File: src/rtl/dma_priority_arbiter.sv
// Priority resolver and HRQ/HLDA bus-request sequencer for a 4-channel 8237A-style DMA controller.
// Picks one channel per bus tenure (fixed or rotating priority) and holds the grant until service completes.
module dma_priority_arbiter (
    input  logic       CLK,
    input  logic       RESET,
    input  logic [7:0] commandReg,
    input  logic [7:0] requestReg,
    input  logic [7:0] maskReg,
    input  logic [3:0] DREQ,
    input  logic       HLDA,
    input  logic       svcDone,
    output logic       HRQ,
    output logic [3:0] DACK,
    output logic       grantValid,
    output logic [1:0] grantCh,
    output logic [3:0] reqPending
);

    typedef enum logic [1:0] {
        IDLE    = 2'd0,
        REQ     = 2'd1,
        GRANT   = 2'd2,
        RELEASE = 2'd3
    } state_t;

    state_t     state;
    state_t     state_next;
    logic [3:0] dreq_q;
    logic [3:0] eff;
    logic [3:0] dack;
    logic [1:0] last_ch;
    logic [1:0] base;
    logic [1:0] idx;
    logic [1:0] winner;
    logic       found;
    logic       hrq_next;
    logic       valid_next;
    logic       unused_bits;

    assign unused_bits = ^{commandReg[5], commandReg[3], commandReg[1:0],
                           requestReg[7:4], maskReg[7:4]};

    always_ff @(posedge CLK or posedge RESET) begin
        if (RESET) begin
            dreq_q <= 4'h0;
        end else begin
            dreq_q <= DREQ;
        end
    end

    // Software requests bypass the mask; hardware requests are polarity-corrected first.
    assign eff        = ((dreq_q ^ {4{commandReg[6]}}) & ~maskReg[3:0]) | requestReg[3:0];
    assign reqPending = eff;

    // Scan upward from the highest-priority channel; rotating mode starts after the last serviced one.
    always_comb begin
        base   = commandReg[4] ? (last_ch + 2'd1) : 2'd0;
        idx    = 2'd0;
        winner = 2'd0;
        found  = 1'b0;
        for (int i = 0; i < 4; i++) begin
            idx = base + 2'(i);
            if (!found && eff[idx]) begin
                winner = idx;
                found  = 1'b1;
            end
        end
    end

    always_comb begin
        state_next = state;
        case (state)
            IDLE: begin
                if ((eff != 4'h0) && !commandReg[2]) begin
                    state_next = REQ;
                end
            end
            REQ: begin
                if (HLDA) begin
                    state_next = found ? GRANT : RELEASE;
                end
            end
            GRANT: begin
                if (svcDone) begin
                    state_next = RELEASE;
                end
            end
            RELEASE: begin
                if (!HLDA) begin
                    state_next = IDLE;
                end
            end
            default: state_next = IDLE;
        endcase
        hrq_next   = (state_next == REQ) || (state_next == GRANT);
        valid_next = (state_next == GRANT);
    end

    always_ff @(posedge CLK or posedge RESET) begin
        if (RESET) begin
            state      <= IDLE;
            HRQ        <= 1'b0;
            grantValid <= 1'b0;
            grantCh    <= 2'd0;
            last_ch    <= 2'd3;
        end else begin
            state      <= state_next;
            HRQ        <= hrq_next;
            grantValid <= valid_next;
            if ((state == REQ) && HLDA && found) begin
                grantCh <= winner;
            end
            if ((state == GRANT) && svcDone) begin
                last_ch <= grantCh;
            end
        end
    end

    assign dack = grantValid ? (4'b0001 << grantCh) : 4'b0000;
    assign DACK = commandReg[7] ? dack : ~dack;

endmodule
File: config.mk
export PLATFORM = asap7
export DESIGN_NAME = dma_priority_arbiter
export DESIGN_NICKNAME = d
export VERILOG_FILES = /design/src/rtl/dma_priority_arbiter.sv
export SDC_FILE = /design/constraint.sdc
export NUM_CORES = 1
export LEC_CHECK = 0
export ABC_AREA = 1
export BUFFER_PORTS_ARGS = -buffer_cell BUFx2_ASAP7_75t_R
export CORE_MARGIN = 1
export CORE_UTILIZATION = 51
export CORNER = TC
export CTS_CLUSTER_SIZE = 10
export DETAILED_ROUTE_END_ITERATION = 8
export PLACE_DENSITY = 0.93
export REMOVE_ABC_BUFFERS = 1
export SLEW_MARGIN = 20
export SYNTH_ARGS = -nofsm -noshare
export SYNTH_HDL_FRONTEND = slang
export SYNTH_SLANG_ARGS = --single-unit
File: constraint.sdc
# times in ps, capacitances in fF
create_clock -name CLK -period 361 [get_ports CLK]
set_input_delay 72.2 -clock CLK [delete_from_list [all_inputs] [get_ports CLK]]
set_output_delay 72.2 -clock CLK [all_outputs]
set_load 3 [all_outputs]
# ---- Word level (Yosys, flattened, before mapping)
# Cells that the tools add are included.
dict set report word_totals {
  ff_bits 12
  latch_bits 0
  ram_bits 0
  mem_bits_ro 0
  inputBits 32
  out_inout_bits 12
  word_cells 64
  n_memories 0
}
dict set report op_classes {
  addsub 4
  mul 0
  div_mod_pow 0
  magnitude_cmp 4
  eq_ne 5
  n_shift 1
  n_mux 25
  bitwise 5
  n_reduce_logical 14
}
# operator count
set ops {}
lappend ops {{2-bit 2-to-1 mux} 9}
lappend ops {{2-bit by 3-bit < comparator with 1-bit output, second input constant} 4}
lappend ops {{1-bit 2-to-1 mux} 9}
lappend ops {{1-bit binary-select mux with 2-bit select} 4}
lappend ops {{4-bit 2-to-1 mux} 2}
lappend ops {{4-bit NOT} 2}
lappend ops {{2-bit case mux with 4 select lines} 1}
lappend ops {{1-bit logical AND} 7}
lappend ops {{2-bit == test, second input constant} 3}
lappend ops {{2-bit by 1-bit adder with 2-bit output, second input constant} 2}
lappend ops {{2-bit adder, second input constant} 2}
lappend ops {{4-bit bitwise AND} 1}
lappend ops {{2-bit by 1-bit == test with 1-bit output, second input constant} 2}
lappend ops {{1-bit logical NOT} 4}
lappend ops {{4-bit bitwise OR} 1}
lappend ops {{4-bit nonzero test} 1}
lappend ops {{1-bit by 2-bit left shift with 4-bit output, first input constant} 1}
lappend ops {{4-bit bitwise XOR} 1}
lappend ops {{2-bit logical NOT} 1}
lappend ops {{1-bit logical OR} 1}

# ---- Logic depth before layout (Yosys ltp)
# Gate-level depths: netlist of run 1.
dict set report logic_depth {
  depth_word 20
  depth_mapped 12
  ltp_nobuf 11
}

# ---- Least setup slack after synthesis of run 1
# OpenSTA, ideal clock, no wires.
dict set report synth_path {
  kind {input to register}
  startpoint {input commandReg[6]}
  endpoint {register grantCh[0]}
  setup_ps 23.3
  arrival_ps 245.3
  t_required_ps 337.7
  path_slack_ps 92.4
  cell_stages 12
  n_path_buf 1
  cell_sequence {BUFx12f > INVx8 > NOR2x2 > INVx2 > AOI21x1 > NAND2x1 > AOI21x1 > NOR2x1 > INVx1 > OAI21x1 > NOR2x1 > OAI21x1}
}
dict set report synth_via {
  elab_chain_cells 16
}
# item line
set synth_lines {}
lappend synth_lines {{start: declaration} 6} ;# input logic [7:0] commandReg,
lappend synth_lines {{4-bit bitwise XOR *} 52} ;# assign eff = ((dreq_q ^ {4{commandReg[6]}}) & ~maskReg[3:0]) | requestReg[3:0];
lappend synth_lines {{4-bit bitwise AND *} 52}
lappend synth_lines {{4-bit bitwise OR *} 52}
lappend synth_lines {{1-bit binary-select mux with 2-bit select} 63} ;# if (!found && eff[idx]) begin
lappend synth_lines {{1-bit 2-to-1 mux (implied by the code)} 63}
lappend synth_lines {{1-bit 2-to-1 mux} 63}
lappend synth_lines {{1-bit logical NOT} 63}
lappend synth_lines {{1-bit logical AND} 63}
lappend synth_lines {{1-bit 2-to-1 mux} 63}
lappend synth_lines {{1-bit logical NOT} 63}
lappend synth_lines {{1-bit logical AND} 63}
lappend synth_lines {{1-bit 2-to-1 mux} 63}
lappend synth_lines {{1-bit logical NOT} 63}
lappend synth_lines {{1-bit logical AND} 63}
lappend synth_lines {{1-bit 2-to-1 mux} 63}
lappend synth_lines {{1-bit logical AND} 110} ;# if ((state == REQ) && HLDA && found) begin
lappend synth_lines {{end signal: assignment} 111} ;# grantCh <= winner;
lappend synth_lines {{end: declaration} 15} ;# output logic [1:0] grantCh,
# Mark *: on every way between the ends. The rest lies on a longest branch, timed or not. The select of a mux whose other input is x is not followed.
# A chain may end at the register's enable or synchronous reset.

# ---- Worst setup path after layout of run 1
dict set report layout_path {
  startpoint {register grantCh[0]}
  endpoint {output DACK[1]}
}
dict set report layout_via {
  elab_chain_cells 4
}
# item line
set layout_lines {}
lappend layout_lines {{1-bit by 2-bit left shift with 4-bit output *} 119} ;# assign dack = grantValid ? (4'b0001 << grantCh) : 4'b0000;
lappend layout_lines {{4-bit 2-to-1 mux *} 119}
lappend layout_lines {{4-bit NOT} 120} ;# assign DACK = commandReg[7] ? dack : ~dack;
lappend layout_lines {{4-bit 2-to-1 mux *} 120}
lappend layout_lines {{end: declaration} 13} ;# output logic [3:0] DACK,
# Mark *: on every way between the ends. The rest lies on a longest branch, timed or not.

==> results of run 1 <==
==> logic make-up after synthesis <==
kind of cell | Yosys count | share of synthesized area, %
buffers and inverters | 25 | 9.158
AOI/OAI and AO/OA | 27 | 19.70
and+or+nand+nor | 50 | 31.64
DFF | 12 | 28.86
other | 1 | 0.2775
xor gates and xnor gates | 10 | 10.36
==> placed cells by master, fill, tap and decap left out, drive strengths merged <==
cell / n
AOI21: 12
OAI22: 1
XNOR2: 1
DFFASRHQN: 12
NAND2: 20
AOI22: 1
TIEHI: 12
AND3: 4
AO21: 3
OAI21: 9
XOR2: 9
NOR2: 15
AND2: 4
NAND3: 1
OA21: 1
INV: 24
AND4: 1
NOR3: 2
OR3: 3
BUF: 34
==> worst reg2reg max path, stage by stage, from the launching register on <==
cell                     delay [ps]
DFFASRHQNx1_ASAP7_75t_R          77
AND2x4_ASAP7_75t_R               36
INVx2_ASAP7_75t_R                22
NAND2x1_ASAP7_75t_R              28
NAND3x2_ASAP7_75t_R              27
OAI21x1_ASAP7_75t_R              25
NOR3x1_ASAP7_75t_R               20
NOR2x1_ASAP7_75t_R               14
AOI21x1_ASAP7_75t_R              14
==> layout make-up <==
type | count | area, um^2
multi-input combinational | 87 | 9.725
tie | 12 | 0.5249
sequential | 12 | 4.549
fill | 147 | 10.12
clock buffer | 3 | 0.2187
timing repair buffer | 31 | 2.260
inverter | 24 | 1.181
tap | 40 | 1.166
==> power by group through the flow <==
stage               combinational, mW  clock (mW)  sequential [mW]
global placement                0.143           0           0.0693
CTS                             0.147      0.0196           0.0693
global route                    0.154      0.0206           0.0705
floorplan                       0.120           0           0.0685
finish                          0.146      0.0192           0.0693
detailed placement              0.147           0           0.0703
==> worst max-delay path by stage <==
stage               slack, ps                      to  depth (start not counted)
global placement           50  grantCh[0]$_DFFE_PP0P_                          9
global route               61                 DACK[1]                          4
finish                     69                 DACK[1]                          4
CTS                        68                 DACK[1]                          4
floorplan                 100  grantCh[0]$_DFFE_PP0P_                          8
detailed placement         44  grantCh[0]$_DFFE_PP0P_                         10
==> metal layers <==
layer	vias up	routed length [um]	part of all wire [%]	GRT usage [%]
M7	-	0	0	0
M2	580	76	28	10.39
M4	33	15	5.4	1.438
M3	58	157	57	15.36
M5	0	28	10	4.185
M1	461	-	-	-
M6	0	0	0	0
==> flip-flops by register name, summed over array words and instances (netlist names) <==
signal and cells:
state 2, grantValid 1, HRQ 1, dreq_q 4, grantCh 2, last_ch 2
==> flow_summary.rst, run 1 <==
.. list-table::
   :header-rows: 1

   * - Metric
     - Value
   * - Result of the run
     - finished clean
   * - Maximum clock path buffer count
     - 2
   * - Number of routed nets with antenna violations
     - 0
   * - Cell row count
     - 20
   * - Floorplan die area
     - between 50 and 60 um^2
   * - Via total after detailed routing
     - 1132
   * - Worst r2r src
     - last_ch[0]$_DFFE_PP1P_
   * - Post-layout worst setup margin
     - between 60 and 70 ps
   * - Destination of the worst register-to-register timing path
     - grantCh[1]$_DFFE_PP0P_
   * - Critical path arrival
     - 220 ps
   * - Launch point of the worst hold path
     - DREQ[1]
   * - Post-placement cell area
     - approximately 19 um^2
   * - Boundary Pins
     - 44
   * - Delay of the slowest cell on the worst path
     - around 70 ps
   * - Switching Fraction
     - between 40% and 50%
   * - Vias in the first global route
     - 1207
   * - Fmax
     - between 3000 and 4000 MHz
   * - Total half-perimeter wirelength after legalization and detailed placement
     - 260 um
   * - Placeable Area
     - about 30 um^2
   * - Worst hold slack
     - 32.81 ps
   * - Total leakage power
     - approximately 12 nW
   * - Syn avg cell area
     - roughly 0.13 um^2
   * - Count of yosys warnings during synthesis
     - 1
   * - Max H-tree Level
     - 1
   * - CTS tree
     - done
   * - TritonCTS buffer count
     - 3
   * - Final instance count without filler cells
     - between 200 and 250
   * - Final cell utilization of the core
     - about 66%
   * - Final total negative setup slack
     - 0 ps
   * - Post-placement cell count
     - around 200
   * - NetSw
     - between 0.1 and 0.15 mW
   * - Most frequently used cell type in the post-synthesis netlist
     - INVx1_ASAP7_75t_R
   * - Top cell type's share of synthesized area
     - between 20% and 30%
   * - Area grow syn2layout
     - 24.51%
   * - Number of distinct library cells after synthesis
     - 26
   * - # hold bufs at CTS
     - 0
   * - Period utilization
     - 80.90%
   * - Critical-path cell list
     - INVx1 -> AND3x1 -> XOR2x2 -> BUFx2
   * - Initial standard-cell utilization of the core
     - between 50% and 60%
   * - Final instance area
     - 19.62 um^2
   * - Cell-internal power
     - 0.1233 mW
   * - Post-Syn Instances
     - between 100 and 150
   * - Sequential area share after synthesis
     - just under 30%
   * - Tightest slew margin relative to the limit
     - 67.81%
   * - Clock sink total
     - 12
   * - Worst slack at placement
     - about 44 ps
   * - Port Buf Inserts
     - 31
   * - Buffer and inverter count on the worst path
     - 2
   * - Clk root buf
     - BUFx2_ASAP7_75t_R
   * - Post-synth top area cell
     - DFFASRHQNx1_ASAP7_75t_R
   * - Type of the worst setup path
     - reg2out
   * - Vertical die dimension
     - approximately 7.6 um
   * - Top cell family by delay on the critical path
     - flip-flops
   * - Leftover overflow at the end of global routing
     - 0
   * - CP max stage cell
     - DFFASRHQNx1_ASAP7_75t_R
   * - Number of gates given a new drive strength after cts
     - 0
   * - Die boundary width
     - between 7 and 8 um
   * - Post-CTS Setup Bufs
     - 0
   * - Type of the tightest min-delay check
     - in2reg
   * - Pin count of the biggest net entering global routing
     - 13
   * - Peak fanout along the critical path
     - 4
   * - Element type at the critical path start
     - flip-flop
   * - Clock power frac
     - under 10%
   * - Share of total power in sequential cells
     - a little under 30%
   * - Final Routed Wirelength
     - ~280 um
   * - Async set or reset register ratio after synthesis
     - between 90% and 100%
   * - Clock latency reported for the late side of the worst-skew pair
     - between 30 and 40 ps
   * - GPL Wtd Cong
     - about 0.52
   * - Post-Route Skew
     - about 2.6 ps
   * - Drt via density
     - 5.416
   * - Cells taking the most area after synthesis
     - DFFASRHQNx1_ASAP7_75t_R, NAND2x1_ASAP7_75t_R, AOI21x1_ASAP7_75t_R, XOR2x2_ASAP7_75t_R, NOR2x1_ASAP7_75t_R
   * - Drc violations
     - 0
   * - Synth Cell Area
     - approximately 16 um^2
   * - Count of antenna diodes in the layout
     - 0
   * - VDD IR max
     - approximately 5.7 mV
   * - Hold EP
     - dreq_q[1]$_DFF_PP0_
   * - Final hold violation count
     - 0
   * - Element type at the critical path end
     - output port
   * - Aggregate global-route resource usage
     - between 6 and 7%
   * - Depth of the worst hold-timing path
     - 1
   * - Worst setup path startpoint
     - grantCh[0]$_DFFE_PP0P_
   * - Proportion of layout cells with a drive suffix above 1
     - ~33%
   * - Wire length per cell
     - 1.321 um
   * - Number of max-slew violations in the final report
     - 0
   * - Initial detailed-routing violation count
     - 1
   * - Flop and latch count out of synthesis
     - 12
   * - Commonest register cell after synthesis
     - DFFASRHQNx1_ASAP7_75t_R
   * - Commonest cells in the synthesized netlist
     - INVx1_ASAP7_75t_R, NAND2x1_ASAP7_75t_R, NOR2x1_ASAP7_75t_R
   * - Net count reported at finish
     - 203
   * - Least-Margin Pin Slew
     - about 100 ps
   * - Total Power Consumption
     - about 0.23 mW
   * - Setup repair after global routing missed its margin
     - no
   * - Number of setup violations in the final report
     - 0
   * - Global-route wire length before repair
     - 483 um
   * - Maximum capacitance violations
     - 0
   * - CP required
     - about 290 ps
   * - Length in cells of the worst reg-to-reg path
     - 8
   * - Relative contribution of combinational cells to total power
     - between 60 and 70%
   * - Clock transition at the registers of the reported paths
     - between 15 and 20 ps
   * - Detailed Routing Iterations Pass 1
     - 2
   * - Power density relative to cell area
     - between 10000 and 15000 mW/mm^2
   * - Shortest clock period the worst path allows after layout
     - 292.0 ps
   * - Setup slack of the most critical reg-to-reg path
     - 83 ps
(Power assumes the default switching activity.)
==> run 2, diff against run 1 <==
--- a/config.mk
+++ b/config.mk
@@ -8,11 +8,11 @@
 export ABC_AREA = 1
 export BUFFER_PORTS_ARGS = -buffer_cell BUFx2_ASAP7_75t_R
 export CORE_MARGIN = 1
-export CORE_UTILIZATION = 51
+export CORE_UTILIZATION = 46
 export CORNER = TC
 export CTS_CLUSTER_SIZE = 10
 export DETAILED_ROUTE_END_ITERATION = 8
-export PLACE_DENSITY = 0.93
+export PLACE_DENSITY = 0.89
 export REMOVE_ABC_BUFFERS = 1
 export SLEW_MARGIN = 20
 export SYNTH_ARGS = -nofsm -noshare
==> constraint.sdc (replaced) <==
# times in ps, capacitances in fF
create_clock -name CLK -period 265 [get_ports CLK]
set_input_delay 53 -clock CLK [delete_from_list [all_inputs] [get_ports CLK]]
set_output_delay 53 -clock CLK [all_outputs]
set_load 3 [all_outputs]
==> run 2 against run 1 <==
Net effect:
- the run now ends with negative setup slack unresolved
- clock skew decreased by 0.19 ps
- non-clock buffer count increased by 19
- clock power increased by 120%
- flip-flop and latch count unchanged
- final area increased by 11%
- global-route usage about the same
- routed wire length increased by 11%
- power increased by 61%
==> flow_summary.rst, run 2 (synthesized netlist as in run 1, its figures left out) <==
.. list-table::
   :header-rows: 1

   * - Metric
     - Value
   * - Detailed Routing Iterations Pass 1
     - 2 (unchanged)
   * - Vias in the first global route
     - 1307 (+8.3%)
   * - Vertical die dimension
     - 7.853 um (+3.9%)
   * - Total Power Consumption
     - 0.3772 mW (+61%)
   * - Final hold violation count
     - 0 (unchanged)
   * - Flip-flop count of the largest register, all copies and words added
     - 4 (unchanged)
   * - Aggregate global-route resource usage
     - 6.509% (+0.015 points)
   * - CP required
     - 212 ps (-77 ps)
   * - Net count reported at finish
     - 222 (+9.4%)
   * - Leftover overflow at the end of global routing
     - 0 (unchanged)
   * - Post-Route Skew
     - 2.395 ps (-0.1852 ps)
   * - Drc violations
     - 0 (unchanged)
   * - Number of routed nets with antenna violations
     - 0 (unchanged)
   * - Element type at the critical path end
     - output port
   * - Total leakage power
     - 15.11 nW (+24%)
   * - Period utilization
     - 102.2%
   * - Maximum capacitance violations
     - 0 (unchanged)
   * - Least-Margin Pin Slew
     - 105.2 ps (+2.153 ps)
   * - Element type at the critical path start
     - flip-flop
   * - Number of max-slew violations in the final report
     - 0 (unchanged)
   * - Layout fillers
     - 157 (+6.8%)
   * - Max H-tree Level
     - 1 (unchanged)
   * - TritonCTS buffer count
     - 3 (unchanged)
   * - Destination of the worst register-to-register timing path
     - grantCh[0]$_DFFE_PP0P_
   * - # hold bufs at CTS
     - 0 (unchanged)
   * - Number of setup violations in the final report
     - 2 (+2)
   * - Worst setup path startpoint
     - grantCh[0]$_DFFE_PP0P_
   * - Maximum clock path buffer count
     - 2 (unchanged)
   * - Initial detailed-routing violation count
     - 1 (unchanged)
   * - Count of antenna diodes in the layout
     - 0 (unchanged)
   * - Global-route wire length before repair
     - 504 um (+4.3%)
   * - Worst hold slack
     - 11.00 ps (-21.81 ps)
   * - Wire length per cell
     - 1.329 um (+0.64%)
   * - Critical path capture point
     - DACK[1]
   * - Peak fanout along the critical path
     - 4 (unchanged)
   * - Final Routed Wirelength
     - 307 um (+11%)
   * - Power density relative to cell area
     - 17270 mW/mm^2 (+44%)
   * - Routing usage on M4
     - 1.667% (+0.23 points)
   * - Drt via density
     - 5.264 (-2.8%)
   * - Post-layout worst setup margin
     - -5.726 ps (-74.69 ps)
   * - Die boundary width
     - 7.853 um (+3.9%)
   * - Most congested layer reported by global routing
     - M3
   * - GPL Wtd Cong
     - 0.5068 (-1.9%)
   * - Worst r2r src
     - dreq_q[3]$_DFF_PP0_
   * - Shortest clock period the worst path allows after layout
     - approximately 270 ps
   * - Clock transition at the registers of the reported paths
     - 22 ps (+3 ps)
   * - Floorplan die area
     - 61.67 um^2 (+7.9%)
   * - Length in cells of the worst reg-to-reg path
     - 9 (+1)
   * - Boundary Pins
     - 44 (unchanged)
   * - Cell row count
     - 21 (+5.0%)
   * - Type of the tightest min-delay check
     - in2reg
   * - Port Buf Inserts
     - 31 (unchanged)
   * - Total half-perimeter wirelength after legalization and detailed placement
     - 260.4 um (+0.15%)
   * - Most frequent cells in the layout
     - BUFx2_ASAP7_75t_R, BUFx3_ASAP7_75t_R, INVx1_ASAP7_75t_R
   * - Final instance count without filler cells
     - 231 (+11%)
   * - Area grow syn2layout
     - 38.57%
   * - Register ranked first by flip-flop count
     - dreq_q
   * - VDD IR max
     - 9.110 mV (+60%)
   * - Most common cell after layout, fill and taps aside
     - BUFx2_ASAP7_75t_R
   * - Clock sink total
     - 12 (unchanged)
   * - Type of the worst setup path
     - reg2out
   * - Pin count of the biggest net entering global routing
     - 13 (unchanged)
   * - Post-placement cell area
     - 20.60 um^2 (+6.2%)
   * - Tightest slew margin relative to the limit
     - 67.14% (-0.67 points)
   * - CTS tree
     - done
   * - Result of the run
     - finished with violations
   * - Placeable Area
     - 32.76 um^2 (+10%)
   * - Violated checks
     - negative setup slack
   * - M3 layer usage reported by global route
     - 15.59% (+0.22 points)
   * - Post-placement cell count
     - 221 (+7.3%)
   * - Initial standard-cell utilization of the core
     - 48.11% (-4.9 points)
   * - Final instance area
     - 21.84 um^2 (+11%)
   * - Final cell utilization of the core
     - 66.67% (+0.69 points)
   * - Clk root buf
     - BUFx2_ASAP7_75t_R
   * - Fmax
     - between 3000 and 4000 MHz
   * - Global routing M2 resource utilization
     - 10.64% (+0.25 points)
   * - Clock latency reported for the late side of the worst-skew pair
     - 41 ps (+2 ps)
   * - Critical path arrival
     - 218 ps (-2 ps)
   * - Via total after detailed routing
     - 1216 (+7.4%)
   * - Setup slack of the most critical reg-to-reg path
     - 0.2 ps (-83 ps)
   * - Setup repair after global routing missed its margin
     - yes
   * - Proportion of layout cells with a drive suffix above 1
     - 42.86% (+10 points)
[run 2: cell type report]
| cell class | count | area (um^2) | area share [%] |
|---|---|---|---|
| tie | 12 | 0.5249 | 2.403 |
| timing repair buffer | 50 | 4.024 | 18.42 |
| inverter | 24 | 1.210 | 5.541 |
| multi-input combinational | 87 | 9.914 | 45.39 |
| clock buffer | 4 | 0.3937 | 1.802 |
| tap | 42 | 1.225 | 5.607 |
| sequential | 12 | 4.549 | 20.83 |
[run 2: how the worst min path moves through the flow]
stage / from / cells past startpoint / endpoint
after floorplan: DREQ[0] / 0 / dreq_q[0]$_DFF_PP0_
final: DREQ[2] / 1 / dreq_q[2]$_DFF_PP0_
after CTS: DREQ[2] / 1 / dreq_q[2]$_DFF_PP0_
after global routing: DREQ[1] / 1 / dreq_q[1]$_DFF_PP0_
after detailed placement: DREQ[1] / 1 / dreq_q[1]$_DFF_PP0_
after global placement: DREQ[2] / 1 / dreq_q[2]$_DFF_PP0_
[run 2: metrics by stage]
stage	setup TNS, ps	setup WS [ps]
global route	-37.75	-12.38
floorplan	0	4.115
global placement	-42.90	-20.17
finish	-8.700	-5.726
detailed placement	-55.71	-25.57
CTS	-8.208	-5.309
[run 2: repair_timing]
item,in CTS,in global routing
cloned,0,0
pin swaps,5,3
setup endpoints to repair,4,7
setup buffers,3,3
gates resized for setup,6,4
[run 2: routing by layer]
layer  routed length, um  vias up
M1                     -      500
M2                    89      620
M3                   175       65
M4                    16       31
M5                    25        0
M6                     0        0
M7                     0        -
[run 2: critical path: stages, from the launching register on]
cell	delay [ps]
DFFASRHQNx1_ASAP7_75t_R	66
INVx1_ASAP7_75t_R	27
AND3x1_ASAP7_75t_R	32
XOR2x2_ASAP7_75t_R	27
BUFx2_ASAP7_75t_R	23
[run 2: report_power, final]
| group | internal [mW] | switching (mW) | total [mW] |
|---|---|---|---|
| sequential | 0.0755 | 0.0173 | 0.0927 |
| combinational | 0.112 | 0.131 | 0.243 |
| clock | 0.0241 | 0.0172 | 0.0413 |
==> run 3, diff against run 2 <==
--- a/config.mk
+++ b/config.mk
@@ -7,7 +7,7 @@
 export LEC_CHECK = 0
 export ABC_AREA = 1
 export BUFFER_PORTS_ARGS = -buffer_cell BUFx2_ASAP7_75t_R
-export CORE_MARGIN = 1
+export CORE_MARGIN = 2.5
 export CORE_UTILIZATION = 46
 export CORNER = TC
 export CTS_CLUSTER_SIZE = 10
==> constraint.sdc (replaced) <==
# times in ps, capacitances in fF
create_clock -name CLK -period 265 [get_ports CLK]
set_input_delay 13.25 -clock CLK [delete_from_list [all_inputs] [get_ports CLK]]
set_output_delay 13.25 -clock CLK [all_outputs]
set_load 3 [all_outputs]
==> run 3 against run 2 <==
Net effect:
- the flow now finishes without violations
- sequential share of layout area grew 0.32 points
- final area shrank 1.5%
- critical path type is now reg2reg
- register-to-register slack is essentially flat
==> flow_summary.rst, run 3 (synthesized netlist as in run 1, its figures left out) <==
.. list-table::
   :header-rows: 1

   * - Metric
     - Value
   * - Result of the run
     - finished clean
   * - Hold EP
     - dreq_q[0]$_DFF_PP0_
   * - Clk root buf
     - BUFx2_ASAP7_75t_R
   * - CP dominant cell by count
     - AOI21x1_ASAP7_75t_R
   * - Register ranked first by flip-flop count
     - dreq_q
   * - Number of routed nets with antenna violations
     - 0 (unchanged)
   * - Wire length per cell
     - 1.437 um (+8.1%)
   * - Critical path arrival
     - 285 ps (+67 ps)
   * - Length in cells of the worst reg-to-reg path
     - 8 (-1)
   * - Setup repair after global routing missed its margin
     - yes
   * - Vias in the first global route
     - 1256 (-3.9%)
   * - Clock power frac
     - 7.9% (-3.1 points)
   * - Number of max-slew violations in the final report
     - 0 (unchanged)
   * - Critical-path cell list
     - NOR2x2 -> INVx2 -> AOI21x1 -> AND4x2 -> NOR2x1 -> NAND2x1 -> AOI21x1 -> AOI21x1
   * - Maximum capacitance violations
     - 0 (unchanged)
   * - Most common cell after layout, fill and taps aside
     - BUFx2_ASAP7_75t_R
   * - Depth of the worst hold-timing path
     - 3 (+2)
   * - Initial detailed-routing violation count
     - 3 (+2)
   * - Drt via density
     - 5.345 (+1.5%)
   * - TritonCTS buffer count
     - 3 (unchanged)
   * - Top cell family by delay on the critical path
     - simple AND/OR/NAND/NOR gates
   * - Maximum clock path buffer count
     - 2 (unchanged)
   * - Fmax
     - 3790 MHz (+2.6%)
   * - Post-layout worst setup margin
     - 1.173 ps (+6.899 ps)
   * - Clock transition at the registers of the reported paths
     - 20 ps (-2 ps)
   * - Total Power Consumption
     - 0.3424 mW (-9.2%)
   * - Via total after detailed routing
     - 1224 (+0.66%)
   * - Boundary Pins
     - 44 (unchanged)
   * - Aggregate global-route resource usage
     - 3.508% (-3.0 points)
   * - Most frequent cells in the layout
     - BUFx2_ASAP7_75t_R, INVx1_ASAP7_75t_R, NOR2x1_ASAP7_75t_R, NAND2x1_ASAP7_75t_R
   * - Shortest clock period the worst path allows after layout
     - 263.8 ps (-6.899 ps)
   * - Number of setup violations in the final report
     - 0 (-2)
   * - Max H-tree Level
     - 1 (unchanged)
   * - Worst slack at placement
     - -0.9916 ps (+24.58 ps)
   * - Final instance area
     - 21.51 um^2 (-1.5%)
   * - Pin count of the biggest net entering global routing
     - 13 (unchanged)
   * - Area grow syn2layout
     - 36.45%
   * - Vertical die dimension
     - 10.85 um (+38%)
   * - Period utilization
     - 99.56% (-2.6 points)
   * - NetSw
     - 0.1581 mW (-4.4%)
   * - Launch point of the worst hold path
     - DREQ[0]
   * - Clock latency reported for the late side of the worst-skew pair
     - 40 ps (about the same)
   * - Cell-internal power
     - 0.1843 mW (-13%)
   * - Power density relative to cell area
     - 15920 mW/mm^2 (-7.8%)
   * - Floorplan die area
     - 117.8 um^2 (+91%)
   * - Flip-flop count of the largest register, all copies and words added
     - 4 (unchanged)
   * - Switching Fraction
     - 46.16% (+2.3 points)
   * - Layout fillers
     - 151 (-3.8%)
   * - Post-Route Skew
     - 2.645 ps (+0.2497 ps)
   * - Number of cells on the critical path
     - 8 (+4)
   * - Relative contribution of combinational cells to total power
     - 64.9% (+0.4 points)
   * - Initial standard-cell utilization of the core
     - 50.51% (+2.4 points)
   * - Least-Margin Pin Slew
     - 102.8 ps (-2.345 ps)
   * - Worst r2r src
     - dreq_q[3]$_DFF_PP0_
   * - GPL Wtd Cong
     - 0.4840 (-4.5%)
   * - Detailed Routing Iterations Pass 1
     - 2 (unchanged)
   * - Port Buf Inserts
     - 31 (unchanged)
   * - Destination of the worst register-to-register timing path
     - grantCh[1]$_DFFE_PP0P_
   * - Peak fanout along the critical path
     - 4 (unchanged)
   * - Global-route wire length before repair
     - 545 um (+8.1%)
   * - CP required
     - 286 ps (+74 ps)
   * - Final hold violation count
     - 0 (unchanged)
   * - Buffer and inverter count on the worst path
     - 1 (-1)
   * - Leftover overflow at the end of global routing
     - 0 (unchanged)
   * - Tightest slew margin relative to the limit
     - 67.87% (+0.73 points)
   * - Share of total power in sequential cells
     - 27.2% (+2.6 points)
   * - Delay of the slowest cell on the worst path
     - 78 ps (+11 ps)
   * - Element type at the critical path end
     - flip-flop
   * - Setup slack of the most critical reg-to-reg path
     - 1 ps (about the same)
   * - Post-placement cell area
     - 19.93 um^2 (-3.3%)
   * - Total leakage power
     - 14.40 nW (-4.7%)
   * - Element type at the critical path start
     - flip-flop
   * - Proportion of layout cells with a drive suffix above 1
     - 42.33% (-0.53 points)
   * - Type of the tightest min-delay check
     - in2reg
   * - VDD IR max
     - 8.681 mV (-4.7%)
   * - Cell row count
     - 20 (-4.8%)
   * - CP max stage cell
     - DFFASRHQNx1_ASAP7_75t_R
   * - CTS tree
     - done
   * - Placeable Area
     - 31.20 um^2 (-4.8%)
   * - Net count reported at finish
     - 223 (+0.45%)
   * - Drc violations
     - 0 (unchanged)
   * - Type of the worst setup path
     - reg2reg
   * - Total half-perimeter wirelength after legalization and detailed placement
     - 293.2 um (+13%)
   * - Final total negative setup slack
     - 0 ps (+8.700 ps)
   * - Die boundary width
     - 10.85 um (+38%)
   * - Clock sink total
     - 12 (unchanged)
   * - Count of antenna diodes in the layout
     - 0 (unchanged)
   * - Final Routed Wirelength
     - 329 um (+7.2%)
[run 3: layer usage]
layer / vias up / wire length (um) / GRT usage [%]
M1: 502 / - / -
M2: 630 / 88 / 5.359
M3: 62 / 176 / 7.413
M4: 30 / 28 / 1.561
M5: 0 / 36 / 2.874
M6: 0 / 0 / 0
M7: - / 0 / 0
[run 3: power groups by stage]
stage               Clock, mW  Combinational, mW  Sequential, mW
floorplan                   0              0.164          0.0933
global placement            0              0.209          0.0945
detailed placement          0              0.212          0.0951
CTS                    0.0272              0.222          0.0934
global route           0.0296              0.234          0.0950
finish                 0.0270              0.222          0.0933
[run 3: how the worst max path moves through the flow]
stage,slack (ps),startpoint,endpoint
floorplan,4,last_ch[0]$_DFFE_PP1P_,grantCh[0]$_DFFE_PP0P_
global placement,2,last_ch[0]$_DFFE_PP1P_,grantCh[0]$_DFFE_PP0P_
detailed placement,-1,dreq_q[1]$_DFF_PP0_,grantCh[1]$_DFFE_PP0P_
CTS,-0.4,dreq_q[1]$_DFF_PP0_,grantCh[1]$_DFFE_PP0P_
global route,-11,dreq_q[3]$_DFF_PP0_,grantCh[0]$_DFFE_PP0P_
finish,1,dreq_q[3]$_DFF_PP0_,grantCh[1]$_DFFE_PP0P_
[run 3: area by class of cell]
type                    instances  area [um^2]  share of cell area (%)
multi-input cells              87        9.973                   46.37
flip-flops and latches         12        4.549                   21.15
repair buffers                 51        3.878                   18.03
inverters                      24        1.196                   5.559
well taps                      40        1.166                   5.424
tie cells                      12       0.5249                   2.441
clock buffers                   3       0.2187                   1.017
[run 3: stage by stage]
| step | cells | utilization [%] | hold WS, ps |
|---|---|---|---|
| floorplan | 135 | - | 2.874 |
| global placement | 212 | 63.88 | 18.72 |
| detailed placement | 212 | 63.88 | 18.79 |
| CTS | 227 | 68.32 | 5.922 |
| global route | 229 | 68.93 | 3.671 |
| finish | 229 | 68.93 | 6.435 |
[run 3: repair_timing]
action,4_1_cts,5_1_grt
resized for setup,5,1
pin swaps,3,13
setup endpoints to repair,2,2
cloned,0,0
hold buffers,9,0
setup buffers,3,2
hold endpoints to repair,14,0
[run 3: worst register-to-register path: stages, from the launching register on]
cell                     delay (ps)
DFFASRHQNx1_ASAP7_75t_R          78
NOR2x2_ASAP7_75t_R               16
INVx2_ASAP7_75t_R                 8
AOI21x1_ASAP7_75t_R              24
AND4x2_ASAP7_75t_R               48
NOR2x1_ASAP7_75t_R               15
NAND2x1_ASAP7_75t_R              25
AOI21x1_ASAP7_75t_R              18
AOI21x1_ASAP7_75t_R              14
